## src/rtl/compare_pkg.sv

```systemverilog
// Shared encodings for the one-hot magnitude-compare interface and the
// search engine state machine.
package compare_pkg;

  localparam logic [2:0] CMP_GT = 3'b001;
  localparam logic [2:0] CMP_EQ = 3'b010;
  localparam logic [2:0] CMP_LT = 3'b100;

  typedef enum logic [1:0] {
    IDLE  = 2'd0,
    PROBE = 2'd1,
    DONE  = 2'd2,
    ERR   = 2'd3
  } state_t;

endpackage

```

## src/rtl/compare_search_if.sv

```systemverilog
// Probe/result handshake between the search engine (master) and an external
// magnitude comparator (slave) wired as A = probe, B = target.
interface compare_search_if #(
  parameter int WIDTH = 4
);

  logic [WIDTH-1:0] probe;
  logic             probe_valid;
  logic [2:0]       cmp_res;
  logic             cmp_valid;

  modport master (
    output probe,
    output probe_valid,
    input  cmp_res,
    input  cmp_valid
  );

  modport slave (
    input  probe,
    input  probe_valid,
    output cmp_res,
    output cmp_valid
  );

endinterface

```

## src/rtl/compare_search_mid.sv

```systemverilog
// Floor midpoint of an unsigned [lo, hi] interval, computed one bit wider so
// the difference never wraps before the shift.
module search_mid #(
  parameter int WIDTH = 4
) (
  input  logic [WIDTH-1:0] lo,
  input  logic [WIDTH-1:0] hi,
  output logic [WIDTH-1:0] mid
);

  logic [WIDTH:0] span;

  assign span = {1'b0, hi} - {1'b0, lo};
  assign mid  = WIDTH'({1'b0, lo} + (span >> 1));

endmodule

```

## src/rtl/compare_search.sv

```systemverilog
// Successive-approximation search engine: issues probes to an external
// comparator and binary-searches the unsigned range until equality.
module compare_search
  import compare_pkg::*;
#(
  parameter int WIDTH  = 4,
  parameter int STEP_W = 3
) (
  input  logic                clk,
  input  logic                rst,
  input  logic                start,
  compare_search_if.master    bus,
  output logic [WIDTH-1:0]    found,
  output logic [STEP_W-1:0]   steps,
  output logic                busy,
  output logic                done,
  output logic                err
);

  localparam logic [WIDTH-1:0]  ALL_ONES = {WIDTH{1'b1}};
  localparam logic [STEP_W-1:0] STEP_MAX = {STEP_W{1'b1}};

  state_t           state;
  logic [WIDTH-1:0] lo;
  logic [WIDTH-1:0] hi;
  logic [WIDTH-1:0] probe;
  logic             probe_valid;

  logic [WIDTH-1:0] nar_lo;
  logic [WIDTH-1:0] nar_hi;
  logic             nar_err;
  logic             restart;
  logic [WIDTH-1:0] mid_lo;
  logic [WIDTH-1:0] mid_hi;
  logic [WIDTH-1:0] mid;

  assign bus.probe       = probe;
  assign bus.probe_valid = probe_valid;

  // Narrowed interval for the current result; only meaningful in PROBE with
  // cmp_valid high. Bound violations and illegal codes all collapse to nar_err.
  always_comb begin
    nar_lo  = lo;
    nar_hi  = hi;
    nar_err = 1'b0;
    case (bus.cmp_res)
      CMP_GT: begin
        if (probe == '0) nar_err = 1'b1;
        else             nar_hi  = probe - WIDTH'(1);
      end
      CMP_LT: begin
        if (probe == ALL_ONES) nar_err = 1'b1;
        else                   nar_lo  = probe + WIDTH'(1);
      end
      CMP_EQ:  nar_err = 1'b0;
      default: nar_err = 1'b1;
    endcase
    if (!nar_err && (nar_lo > nar_hi)) nar_err = 1'b1;
  end

  // A restart probes the full range; otherwise the midpoint tracks the
  // narrowed interval so the next probe is ready one cycle after a result.
  assign restart = start && (state != PROBE);
  assign mid_lo  = restart ? '0       : nar_lo;
  assign mid_hi  = restart ? ALL_ONES : nar_hi;

  search_mid #(.WIDTH(WIDTH)) u_mid (
    .lo  (mid_lo),
    .hi  (mid_hi),
    .mid (mid)
  );

  always_ff @(posedge clk or posedge rst) begin
    if (rst) begin
      state       <= IDLE;
      lo          <= '0;
      hi          <= ALL_ONES;
      probe       <= '0;
      probe_valid <= 1'b0;
      found       <= '0;
      steps       <= '0;
      busy        <= 1'b0;
      done        <= 1'b0;
      err         <= 1'b0;
    end else begin
      case (state)
        IDLE, DONE, ERR: begin
          if (start) begin
            state       <= PROBE;
            lo          <= '0;
            hi          <= ALL_ONES;
            probe       <= mid;
            probe_valid <= 1'b1;
            busy        <= 1'b1;
            steps       <= STEP_W'(1);
            done        <= 1'b0;
            err         <= 1'b0;
          end
        end
        PROBE: begin
          if (bus.cmp_valid) begin
            if (bus.cmp_res == CMP_EQ) begin
              state       <= DONE;
              found       <= probe;
              done        <= 1'b1;
              busy        <= 1'b0;
              probe_valid <= 1'b0;
            end else if (nar_err) begin
              state       <= ERR;
              err         <= 1'b1;
              busy        <= 1'b0;
              probe_valid <= 1'b0;
            end else begin
              lo    <= nar_lo;
              hi    <= nar_hi;
              probe <= mid;
              if (steps != STEP_MAX) steps <= steps + STEP_W'(1);
            end
          end
        end
        default: state <= IDLE;
      endcase
    end
  end

endmodule

```

## src/flat_wrapper.sv

```systemverilog
// flat-port wrapper written by rule: the top's interface ports become plain ports
module compare_search_flat import compare_pkg::*;
#(
  parameter int WIDTH  = 4,
  parameter int STEP_W = 3
)
  (clk, rst, start, found, steps, busy, done, err, bus_probe, bus_probe_valid, bus_cmp_res, bus_cmp_valid);
  compare_search_if #(.WIDTH(WIDTH)) bus_i ();
  input  logic clk;
  input  logic rst;
  input  logic start;
  output logic [WIDTH-1:0] found;
  output logic [STEP_W-1:0] steps;
  output logic busy;
  output logic done;
  output logic err;
  output wire logic [$bits(bus_i.probe)-1:0] bus_probe;
  output wire logic [$bits(bus_i.probe_valid)-1:0] bus_probe_valid;
  input wire logic [$bits(bus_i.cmp_res)-1:0] bus_cmp_res;
  input wire logic [$bits(bus_i.cmp_valid)-1:0] bus_cmp_valid;
  assign bus_probe = bus_i.probe;
  assign bus_probe_valid = bus_i.probe_valid;
  assign bus_i.cmp_res = bus_cmp_res;
  assign bus_i.cmp_valid = bus_cmp_valid;
  compare_search #(.WIDTH(WIDTH), .STEP_W(STEP_W)) u_core (.clk(clk), .rst(rst), .start(start), .bus(bus_i), .found(found), .steps(steps), .busy(busy), .done(done), .err(err));
endmodule
```

## config.mk

```make
export PLATFORM = ihp-sg13g2
export DESIGN_NAME = compare_search_flat
export DESIGN_NICKNAME = d
export VERILOG_FILES = /design/src/rtl/compare_pkg.sv /design/src/rtl/compare_search_if.sv /design/src/rtl/compare_search_mid.sv /design/src/rtl/compare_search.sv /design/src/flat_wrapper.sv
export SDC_FILE = /design/constraint.sdc
export NUM_CORES = 1
export LEC_CHECK = 0
export BUFFER_PORTS_ARGS = -buffer_cell sg13g2_buf_2
export CORE_MARGIN = 24
export CORE_UTILIZATION = 50
export CTS_CLUSTER_SIZE = 6
export DETAILED_ROUTE_END_ITERATION = 12
export GPL_TIMING_DRIVEN = 0
export PLACE_DENSITY = 0.68
export SKIP_CTS_REPAIR_TIMING = 1
export SKIP_LAST_GASP = 1
export SLEW_MARGIN = 20
export SYNTH_ARGS = -nofsm -noshare
export SYNTH_HDL_FRONTEND = slang
export SYNTH_SLANG_ARGS = --single-unit
```

## constraint.sdc

```tcl
create_clock -name clk -period 2.1 [get_ports clk]
set_clock_uncertainty 0.05 [all_clocks]
set_input_delay 0.42 -clock clk [delete_from_list [all_inputs] [get_ports clk]]
set_output_delay 0.42 -clock clk [all_outputs]
set_load 0.05 [all_outputs]
```

## ihp-sg13g2_excerpts/config.mk

```make
# Some lines of ihp-sg13g2/config.mk
# A value set with ?= is a default, which the design's own settings replace.
export DONT_USE_CELLS += \
sg13g2_lgcp_1 \
sg13g2_sighold \
sg13g2_slgcp_1 \
sg13g2_dfrbp_2
export MIN_ROUTING_LAYER    ?= Metal2
export MAX_ROUTING_LAYER    ?= Metal5
```

## ihp-sg13g2_excerpts/tech.lef

```lef
# Some lines of ihp-sg13g2/lef/sg13g2_tech.lef
LAYER Metal1
  TYPE ROUTING ;
  DIRECTION HORIZONTAL ;
  PITCH 0.42 ;
  WIDTH 0.16 ;
END Metal1
LAYER Metal2
  TYPE ROUTING ;
  DIRECTION VERTICAL ;
  PITCH 0.48 ;
  WIDTH 0.20 ;
END Metal2
LAYER Metal3
  TYPE ROUTING ;
  DIRECTION HORIZONTAL ;
  PITCH 0.42 ;
  WIDTH 0.20 ;
END Metal3
LAYER Metal4
  TYPE ROUTING ;
  DIRECTION VERTICAL ;
  PITCH 0.48 ;
  WIDTH 0.20 ;
END Metal4
LAYER Metal5
  TYPE ROUTING ;
  DIRECTION HORIZONTAL ;
  PITCH 0.42 ;
  WIDTH 0.20 ;
END Metal5
# Some lines of ihp-sg13g2/lef/sg13g2_stdcell.lef
SITE CoreSite
  CLASS CORE ;
  SIZE 0.48 BY 3.78 ;
END CoreSite
```

## ihp-sg13g2_excerpts/setRC.tcl

```tcl
# Some lines of ihp-sg13g2/setRC.tcl
# kohm/um and pF/um, for estimates until the routed wires are extracted.
set_layer_rc -layer Metal2 -resistance 2.53519E-03 -capacitance 1.69121E-04
set_layer_rc -layer Metal3 -resistance 1.54329E-03 -capacitance 1.82832E-04
set_layer_rc -layer Metal4 -resistance 6.31424E-04 -capacitance 1.66454E-04
set_layer_rc -layer Metal5 -resistance 6.84051E-04 -capacitance 8.57431E-05
set_wire_rc -signal -resistance 2.07259E-03 -capacitance 1.73072E-04
set_wire_rc -clock -resistance 2.48603E-03 -capacitance 1.44812E-04
```

## ihp-sg13g2_excerpts/cells.lib

```liberty
/* Excerpt of the cell library that the flow read, with its values unchanged. It holds, for a
   selection of cell families, the type with the most instances after synthesis. Some cells of the
   worst setup path after synthesis are included. Delay tables are given for some arcs of that path,
   cut to the rows and columns near its slews and loads. Where several tables fit an arc's edges,
   the slowest sets its delay; tables that set no delay on this path are left out. Everything else
   is left out. */
/* ihp-sg13g2/lib/sg13g2_stdcell_typ_1p20V_25C.lib */
library (sg13g2_stdcell_typ_1p20V_25C) {
  delay_model : table_lookup;
  capacitive_load_unit (1,pf);
  leakage_power_unit : "1pW";
  time_unit : "1ns";
  voltage_unit : "1V";
  nom_temperature : 25;
  nom_voltage : 1.2;
  operating_conditions (sg13g2_stdcell_typ_1p20V_25C) {
    process : 1;
    temperature : 25;
    voltage : 1.2;
  }
  lu_table_template (TIMING_DELAY_7x7ds1) {
    variable_1 : input_net_transition;
    variable_2 : total_output_net_capacitance;
  }
  cell (sg13g2_a21oi_2) {
    area : 14.5152;
    pin (Y) {
      direction : "output";
      function : "!((A1*A2)+B1)";
      timing () {
        related_pin : "A1";
        timing_sense : negative_unate;
        timing_type : combinational;
        cell_rise (TIMING_DELAY_7x7ds1) {
          index_1 ("0.0186, 0.0966, 0.174");
          index_2 ("0.001, 0.0468");
          values ( \
            "0.0426892, 0.17852", \
            "0.0672979, 0.210893", \
            "0.0802396, 0.238021" \
          );
        }
      }
    }
    pin (A1) {
      direction : "input";
      capacitance : 0.00581304;
    }
    pin (A2) {
      direction : "input";
      capacitance : 0.00608028;
    }
    pin (B1) {
      direction : "input";
      capacitance : 0.00564011;
    }
  }
  cell (sg13g2_buf_8) {
    area : 23.5872;
    pin (X) {
      direction : "output";
      function : "A";
      timing () {
        related_pin : "A";
        timing_sense : positive_unate;
        timing_type : combinational;
        cell_rise (TIMING_DELAY_7x7ds1) {
          index_1 ("0.0186, 0.0966");
          index_2 ("0.001, 0.1872");
          values ( \
            "0.0558704, 0.128711", \
            "0.0936785, 0.167695" \
          );
        }
      }
    }
    pin (A) {
      direction : "input";
      capacitance : 0.00856578;
    }
  }
  cell (sg13g2_dfrbpq_1) {
    area : 48.9888;
    cell_leakage_power : 510.516;
    pin (Q) {
      direction : "output";
      function : "IQ";
    }
    pin (CLK) {
      direction : "input";
      capacitance : 0.00276968;
    }
    pin (D) {
      direction : "input";
      capacitance : 0.00141962;
    }
    pin (RESET_B) {
      direction : "input";
      capacitance : 0.00508666;
    }
    ff (IQ,IQN) {
      clear : "RESET_B'";
      clocked_on : "CLK";
      next_state : "D";
    }
  }
  cell (sg13g2_mux2_1) {
    area : 18.144;
    pin (X) {
      direction : "output";
      function : "(!S*A0)+(S*A1)";
      timing () {
        related_pin : "S";
        timing_sense : negative_unate;
        timing_type : combinational;
        when : "(A0 * !A1)";
        cell_fall (TIMING_DELAY_7x7ds1) {
          index_1 ("0.0186, 0.0966");
          index_2 ("0.001, 0.0234");
          values ( \
            "0.138607, 0.204684", \
            "0.171992, 0.237997" \
          );
        }
      }
    }
    pin (A0) {
      direction : "input";
      capacitance : 0.00278055;
    }
    pin (A1) {
      direction : "input";
      capacitance : 0.00288461;
    }
    pin (S) {
      direction : "input";
      capacitance : 0.00505031;
    }
  }
  cell (sg13g2_nand3_1) {
    area : 9.072;
    cell_leakage_power : 87.1848;
    pin (Y) {
      direction : "output";
      function : "!(A*B*C)";
    }
    pin (A) {
      direction : "input";
      capacitance : 0.00287977;
    }
    pin (B) {
      direction : "input";
      capacitance : 0.00300949;
    }
    pin (C) {
      direction : "input";
      capacitance : 0.00297917;
    }
  }
  cell (sg13g2_nor2_2) {
    area : 10.8864;
    pin (Y) {
      direction : "output";
      function : "!(A+B)";
      timing () {
        related_pin : "B";
        timing_sense : negative_unate;
        timing_type : combinational;
        cell_rise (TIMING_DELAY_7x7ds1) {
          index_1 ("0.0186, 0.0966, 0.174");
          index_2 ("0.001, 0.0234");
          values ( \
            "0.0310609, 0.0993172", \
            "0.0515849, 0.133242", \
            "0.062146, 0.161613" \
          );
        }
      }
    }
    pin (A) {
      direction : "input";
      capacitance : 0.00580332;
    }
    pin (B) {
      direction : "input";
      capacitance : 0.00560432;
    }
  }
  cell (sg13g2_o21ai_1) {
    area : 9.072;
    cell_leakage_power : 126.64;
    pin (Y) {
      direction : "output";
      function : "!((A1+A2)*B1)";
      timing () {
        related_pin : "B1";
        timing_sense : negative_unate;
        timing_type : combinational;
        when : "(!A1 * A2)";
        cell_fall (TIMING_DELAY_7x7ds1) {
          index_1 ("0.0966, 0.174, 0.3294");
          index_2 ("0.001, 0.0234, 0.039");
          values ( \
            "0.0513187, 0.164905, 0.230136", \
            "0.0623565, 0.198658, 0.268314", \
            "0.0764785, 0.250706, 0.332275" \
          );
        }
      }
    }
    pin (A1) {
      direction : "input";
      capacitance : 0.00337155;
    }
    pin (A2) {
      direction : "input";
      capacitance : 0.0033406;
    }
    pin (B1) {
      direction : "input";
      capacitance : 0.00320963;
    }
  }
  cell (sg13g2_or2_1) {
    area : 9.072;
    pin (X) {
      direction : "output";
      function : "(A+B)";
      timing () {
        related_pin : "B";
        timing_sense : positive_unate;
        timing_type : combinational;
        cell_rise (TIMING_DELAY_7x7ds1) {
          index_1 ("0.0966, 0.174");
          index_2 ("0.001, 0.0234");
          values ( \
            "0.0863646, 0.152687", \
            "0.107793, 0.174958" \
          );
        }
      }
    }
    pin (A) {
      direction : "input";
      capacitance : 0.00246875;
    }
    pin (B) {
      direction : "input";
      capacitance : 0.00229712;
    }
  }
}
```

* Cells and area after synthesis, for the excerpt's cell types
** Instances and area
- dfrbpq_1 :: count 24, area of all instances 1175.7 sq um
- o21ai_1 :: count 18, area of all instances 163.3 sq um
- nand3_1 :: count 15, area of all instances 136.1 sq um
- mux2_1 :: count 9, area of all instances 163.3 sq um
- buf_8 :: count 4, area of all instances 94.3 sq um
- a21oi_2 :: count 2, area of all instances 29.0 sq um
- nor2_2 :: count 2, area of all instances 21.8 sq um
- or2_1 :: count 2, area of all instances 18.1 sq um
- other types (24) :: count 111, area of all instances 1072.0 sq um
- all cells :: count 187, area of all instances 2873.7 sq um

* Worst setup path after synthesis, arc by arc
No wires, ideal clock.
** Launch
- Path kind :: in2reg
- Input arrival :: 0.4200 ns
** Arcs
- or2_1 :: timing arc A to X, edge in and out fall to fall, input transition 0.0000 ns, output load 0.0116 pF, cell delay 0.1161 ns
- nor2_2 :: timing arc B to Y, edge in and out fall to rise, input transition 0.0524 ns, output load 0.0173 pF, cell delay 0.0938 ns
- mux2_1 :: timing arc S to X, edge in and out rise to fall, input transition 0.0924 ns, output load 0.0028 pF, cell delay 0.1754 ns
- a221oi_1 :: timing arc C1 to Y, edge in and out fall to rise, input transition 0.0348 ns, output load 0.0154 pF, cell delay 0.1747 ns
- o21ai_1 :: timing arc B1 to Y, edge in and out rise to fall, input transition 0.2591 ns, output load 0.0087 pF, cell delay 0.1242 ns
- a21oi_2 :: timing arc A1 to Y, edge in and out fall to rise, input transition 0.1008 ns, output load 0.0192 pF, cell delay 0.1252 ns
- or2_1 :: timing arc B to X, edge in and out rise to rise, input transition 0.1084 ns, output load 0.0087 pF, cell delay 0.1125 ns
- buf_8 :: timing arc A to X, edge in and out rise to rise, input transition 0.0497 ns, output load 0.0411 pF, cell delay 0.0867 ns
- mux2_1 :: timing arc S to X, edge in and out rise to fall, input transition 0.0350 ns, output load 0.0014 pF, cell delay 0.1469 ns
** At the end point
- Data arrival time :: 1.5756 ns
- Required time :: 1.9260 ns
- Path slack :: 0.3504 ns

==> flow_metrics.py <==
metrics = {
    "status": {
        "status": "finished clean",
    },
    "grt": {
        "grt_antenna_before_repair": 0,
        "grt_overflow": 0,
        "grt_max_degree": 9,
        "grt_pass1_wl_um": 9780,
        "grt_use_total_pct": 5.61,
        "first_global_vias": 1550,
    },
    "clock_network": {
        "cts_buffers": 5,
        "clk_latency_ns": 0.19,
        "cts_tree": "done",
        "max-clock-path-buffers": 2,
        "path_clk_slew_ns": 0.05,
        "cts_sinks": 24,
        "cts_max_level": 2,
        "cts-root-buf": "buf_4",
    },
    "detailed_routing": {
        "drtAntennaViolNets": 0,
        "dr_total_vias": 1590,
        "drc": 0,
        "drt_iter0_drc": 126,
        "wl_per_cell_um": 27.1,
        "drtPass1Iterations": 4,
        "wirelength_um": 6330,
        "vias_per_cell": 6.79,
    },
    "worst_setup_path": {
        "worstPathCellList": "buf_8 -> buf_2 -> and4_1 -> a21oi_2 -> a22oi_1 -> buf_1 -> nand2_1 -> a221oi_1 -> a21oi_2 -> or2_1 -> buf_8 -> buf_2 -> mux2_1",
        "required_ns": 2.13,
        "cp-start-kind": "flop",
        "crit_arrival_ns": 2.05,
        "criticalPathCategory": "flop to flop",
        "cp_max_fo": 8,
        "slowest_delay_ns": 0.24,
        "critPathCaptureType": "flop",
        "cpLargestDelayFamily": "buffers and inverters",
        "critPathBufInv": 5,
        "path_depth": 13,
        "worstRegToRegCells": 13,
        "cp_slowest_cell": "dfrbpq_1",
    },
    "timing": {
        "drv_fanout": 0,
        "slew_headroom_pct": 79.5,
        "fin_crit_ns": 2.02,
        "slew_violations": 0,
        "holdWs_ns": 0.264,
        "setup_viol": 0,
        "fin_crit_sh_pct": 96.3,
        "hold_viol": 0,
        "fmax_mhz": 495,
        "worst_pin_slew_ns": 0.513,
    },
    "yosys": {
        "ys_types": 32,
        "ys_ff_latch": 24,
        "synthCells": 187,
        "synth.net_count": 194,
        "syn_area_sq_um": 2870,
        "yosysSeqAreaShare_pct": 40.9,
        "synth_area_per_cell_sq_um": 15.4,
        "synth_warnings": 1,
    },
    "min_path": {
        "hp-class": "flop to flop",
        "min_path_cells": 1,
    },
    "floorplanning": {
        "dieArea_sq_um": 15300,
        "die_x_um": 124,
        "ioPinCount": 22,
        "tap_cells": 0,
        "initial_core_util_pct": 53.1,
        "row_count": 19,
        "coreArea_sq_um": 5410,
        "die_y_um": 124,
    },
    "final_layout": {
        "multi_input_area_sq_um": 1500,
        "layout.nets": 243,
        "fin_area_sq_um": 3320,
        "ff_latch_area_sq_um": 1180,
        "drive_gt1_share_pct": 21.4,
        "mostFrequentLayoutCells": "buf_2, dfrbpq_1, o21ai_1",
        "nFillCells": 302,
        "antenna_cells": 0,
        "mostFrequentLayoutCell": "buf_2",
        "area_growth_pct": 15.4,
        "final_core_util_pct": 61.3,
        "layoutNonFillerInstCount": 234,
    },
    "run": {
        "max_cap_viol_count": 0,
    },
    "power": {
        "leakage_nw": 147,
        "p_per_area_nw_per_um2": 615,
        "ir_drop_v": 0.00332,
    },
    "placed_design": {
        "postPlaceCellArea_sq_um": 3150,
        "gp_congestion": 0.509,
        "dp_cells": 220,
        "post-dp-hpwl_um": 4950,
        "io_buffer_count": 21,
    },
}
final cells by class:
type	count	area share [%]
Buffer	9	4.32
Sequential cell	24	35.6
Multi-Input combinational cell	142	45.2
Timing Repair Buffer	42	10.7
Inverter	12	1.97
Clock buffer	5	2.19
synthesized netlist by cell type:
library cell,instances,area [sq um]
a21o_1,6,76.2
a21oi_1,9,81.6
a21oi_2,2,29.0
a221oi_1,4,58.1
a22oi_1,8,86.8
and2_1,5,45.4
and3_1,2,25.4
and4_1,2,29.0
and4_2,1,16.3
buf_1,1,7.26
buf_2,3,27.2
buf_4,1,14.5
buf_8,4,94.3
dfrbpq_1,24,1180
inv_1,12,65.3
mux2_1,9,163
nand2_1,13,94.3
nand2b_1,4,36.3
nand2b_2,1,14.5
nand3_1,15,136
nand4_1,2,21.8
nor2_1,14,102
nor2_2,2,21.8
nor2b_1,3,27.2
nor3_1,7,63.5
nor4_1,1,10.9
o21ai_1,18,163
or2_1,2,18.1
or3_1,3,38.1
or4_1,2,29.0
xnor2_1,6,87.1
xor2_1,1,14.5
routing by layer:
metal	wire length [um]	track usage [%]
Metal5	0	0
Metal4	362	0.539
Metal3	2850	8.83
Metal2	3120	13.7
power breakdown:
group	switching, mW	total, mW	internal, mW
Clock	0.103	0.191	0.0880
Combinational	0.576	0.943	0.367
Sequential	0.0844	0.905	0.821
final timing paths:
path                                           from               to  slack (ns)
min in group asynchronous                       rst  u_core.steps[2]        0.56
worst max register to register  u_core.bus.probe[1]  u_core.steps[0]        0.08
worst min register to register          u_core.done      u_core.done        0.26
max in group asynchronous                       rst  u_core.found[1]        1.09
worst min-delay path                    u_core.done      u_core.done        0.26
worst max-delay path            u_core.bus.probe[1]  u_core.steps[0]        0.08
sequential cells by signal (all words and copies together) (netlist names):
register and flops:
u_core.bus.probe 4, u_core.lo 4, u_core.state 2, u_core.hi 4, u_core.bus.probe_valid 1, u_core.done 1, u_core.err 1, u_core.steps 3
u_core.found 4
per-stage QoR:
| step | setup WS (ns) | setup TNS, ns | power, mW |
|---|---|---|---|
| floorplan | 0.350 | 0 | 1.56 |
| global placement | 0.0421 | 0 | 1.78 |
| detailed placement | -0.282 | -2.20 | 1.82 |
| CTS | -0.108 | -0.507 | 2.01 |
| global route | -0.00597 | -0.0102 | 2.14 |
| finish | 0.0784 | 0 | 2.04 |
logic make-up after synthesis:
kind of cell | after synthesis | synth area share [%]
AOI/OAI and AO/OA | 47 | 17.2
xor gates and xnor gates | 7 | 3.54
buffers and inverters | 21 | 7.26
DFF | 24 | 40.9
muxes | 9 | 5.68
and+or+nand+nor | 79 | 25.4
No activity file was read; power rests on OpenSTA's default activity.
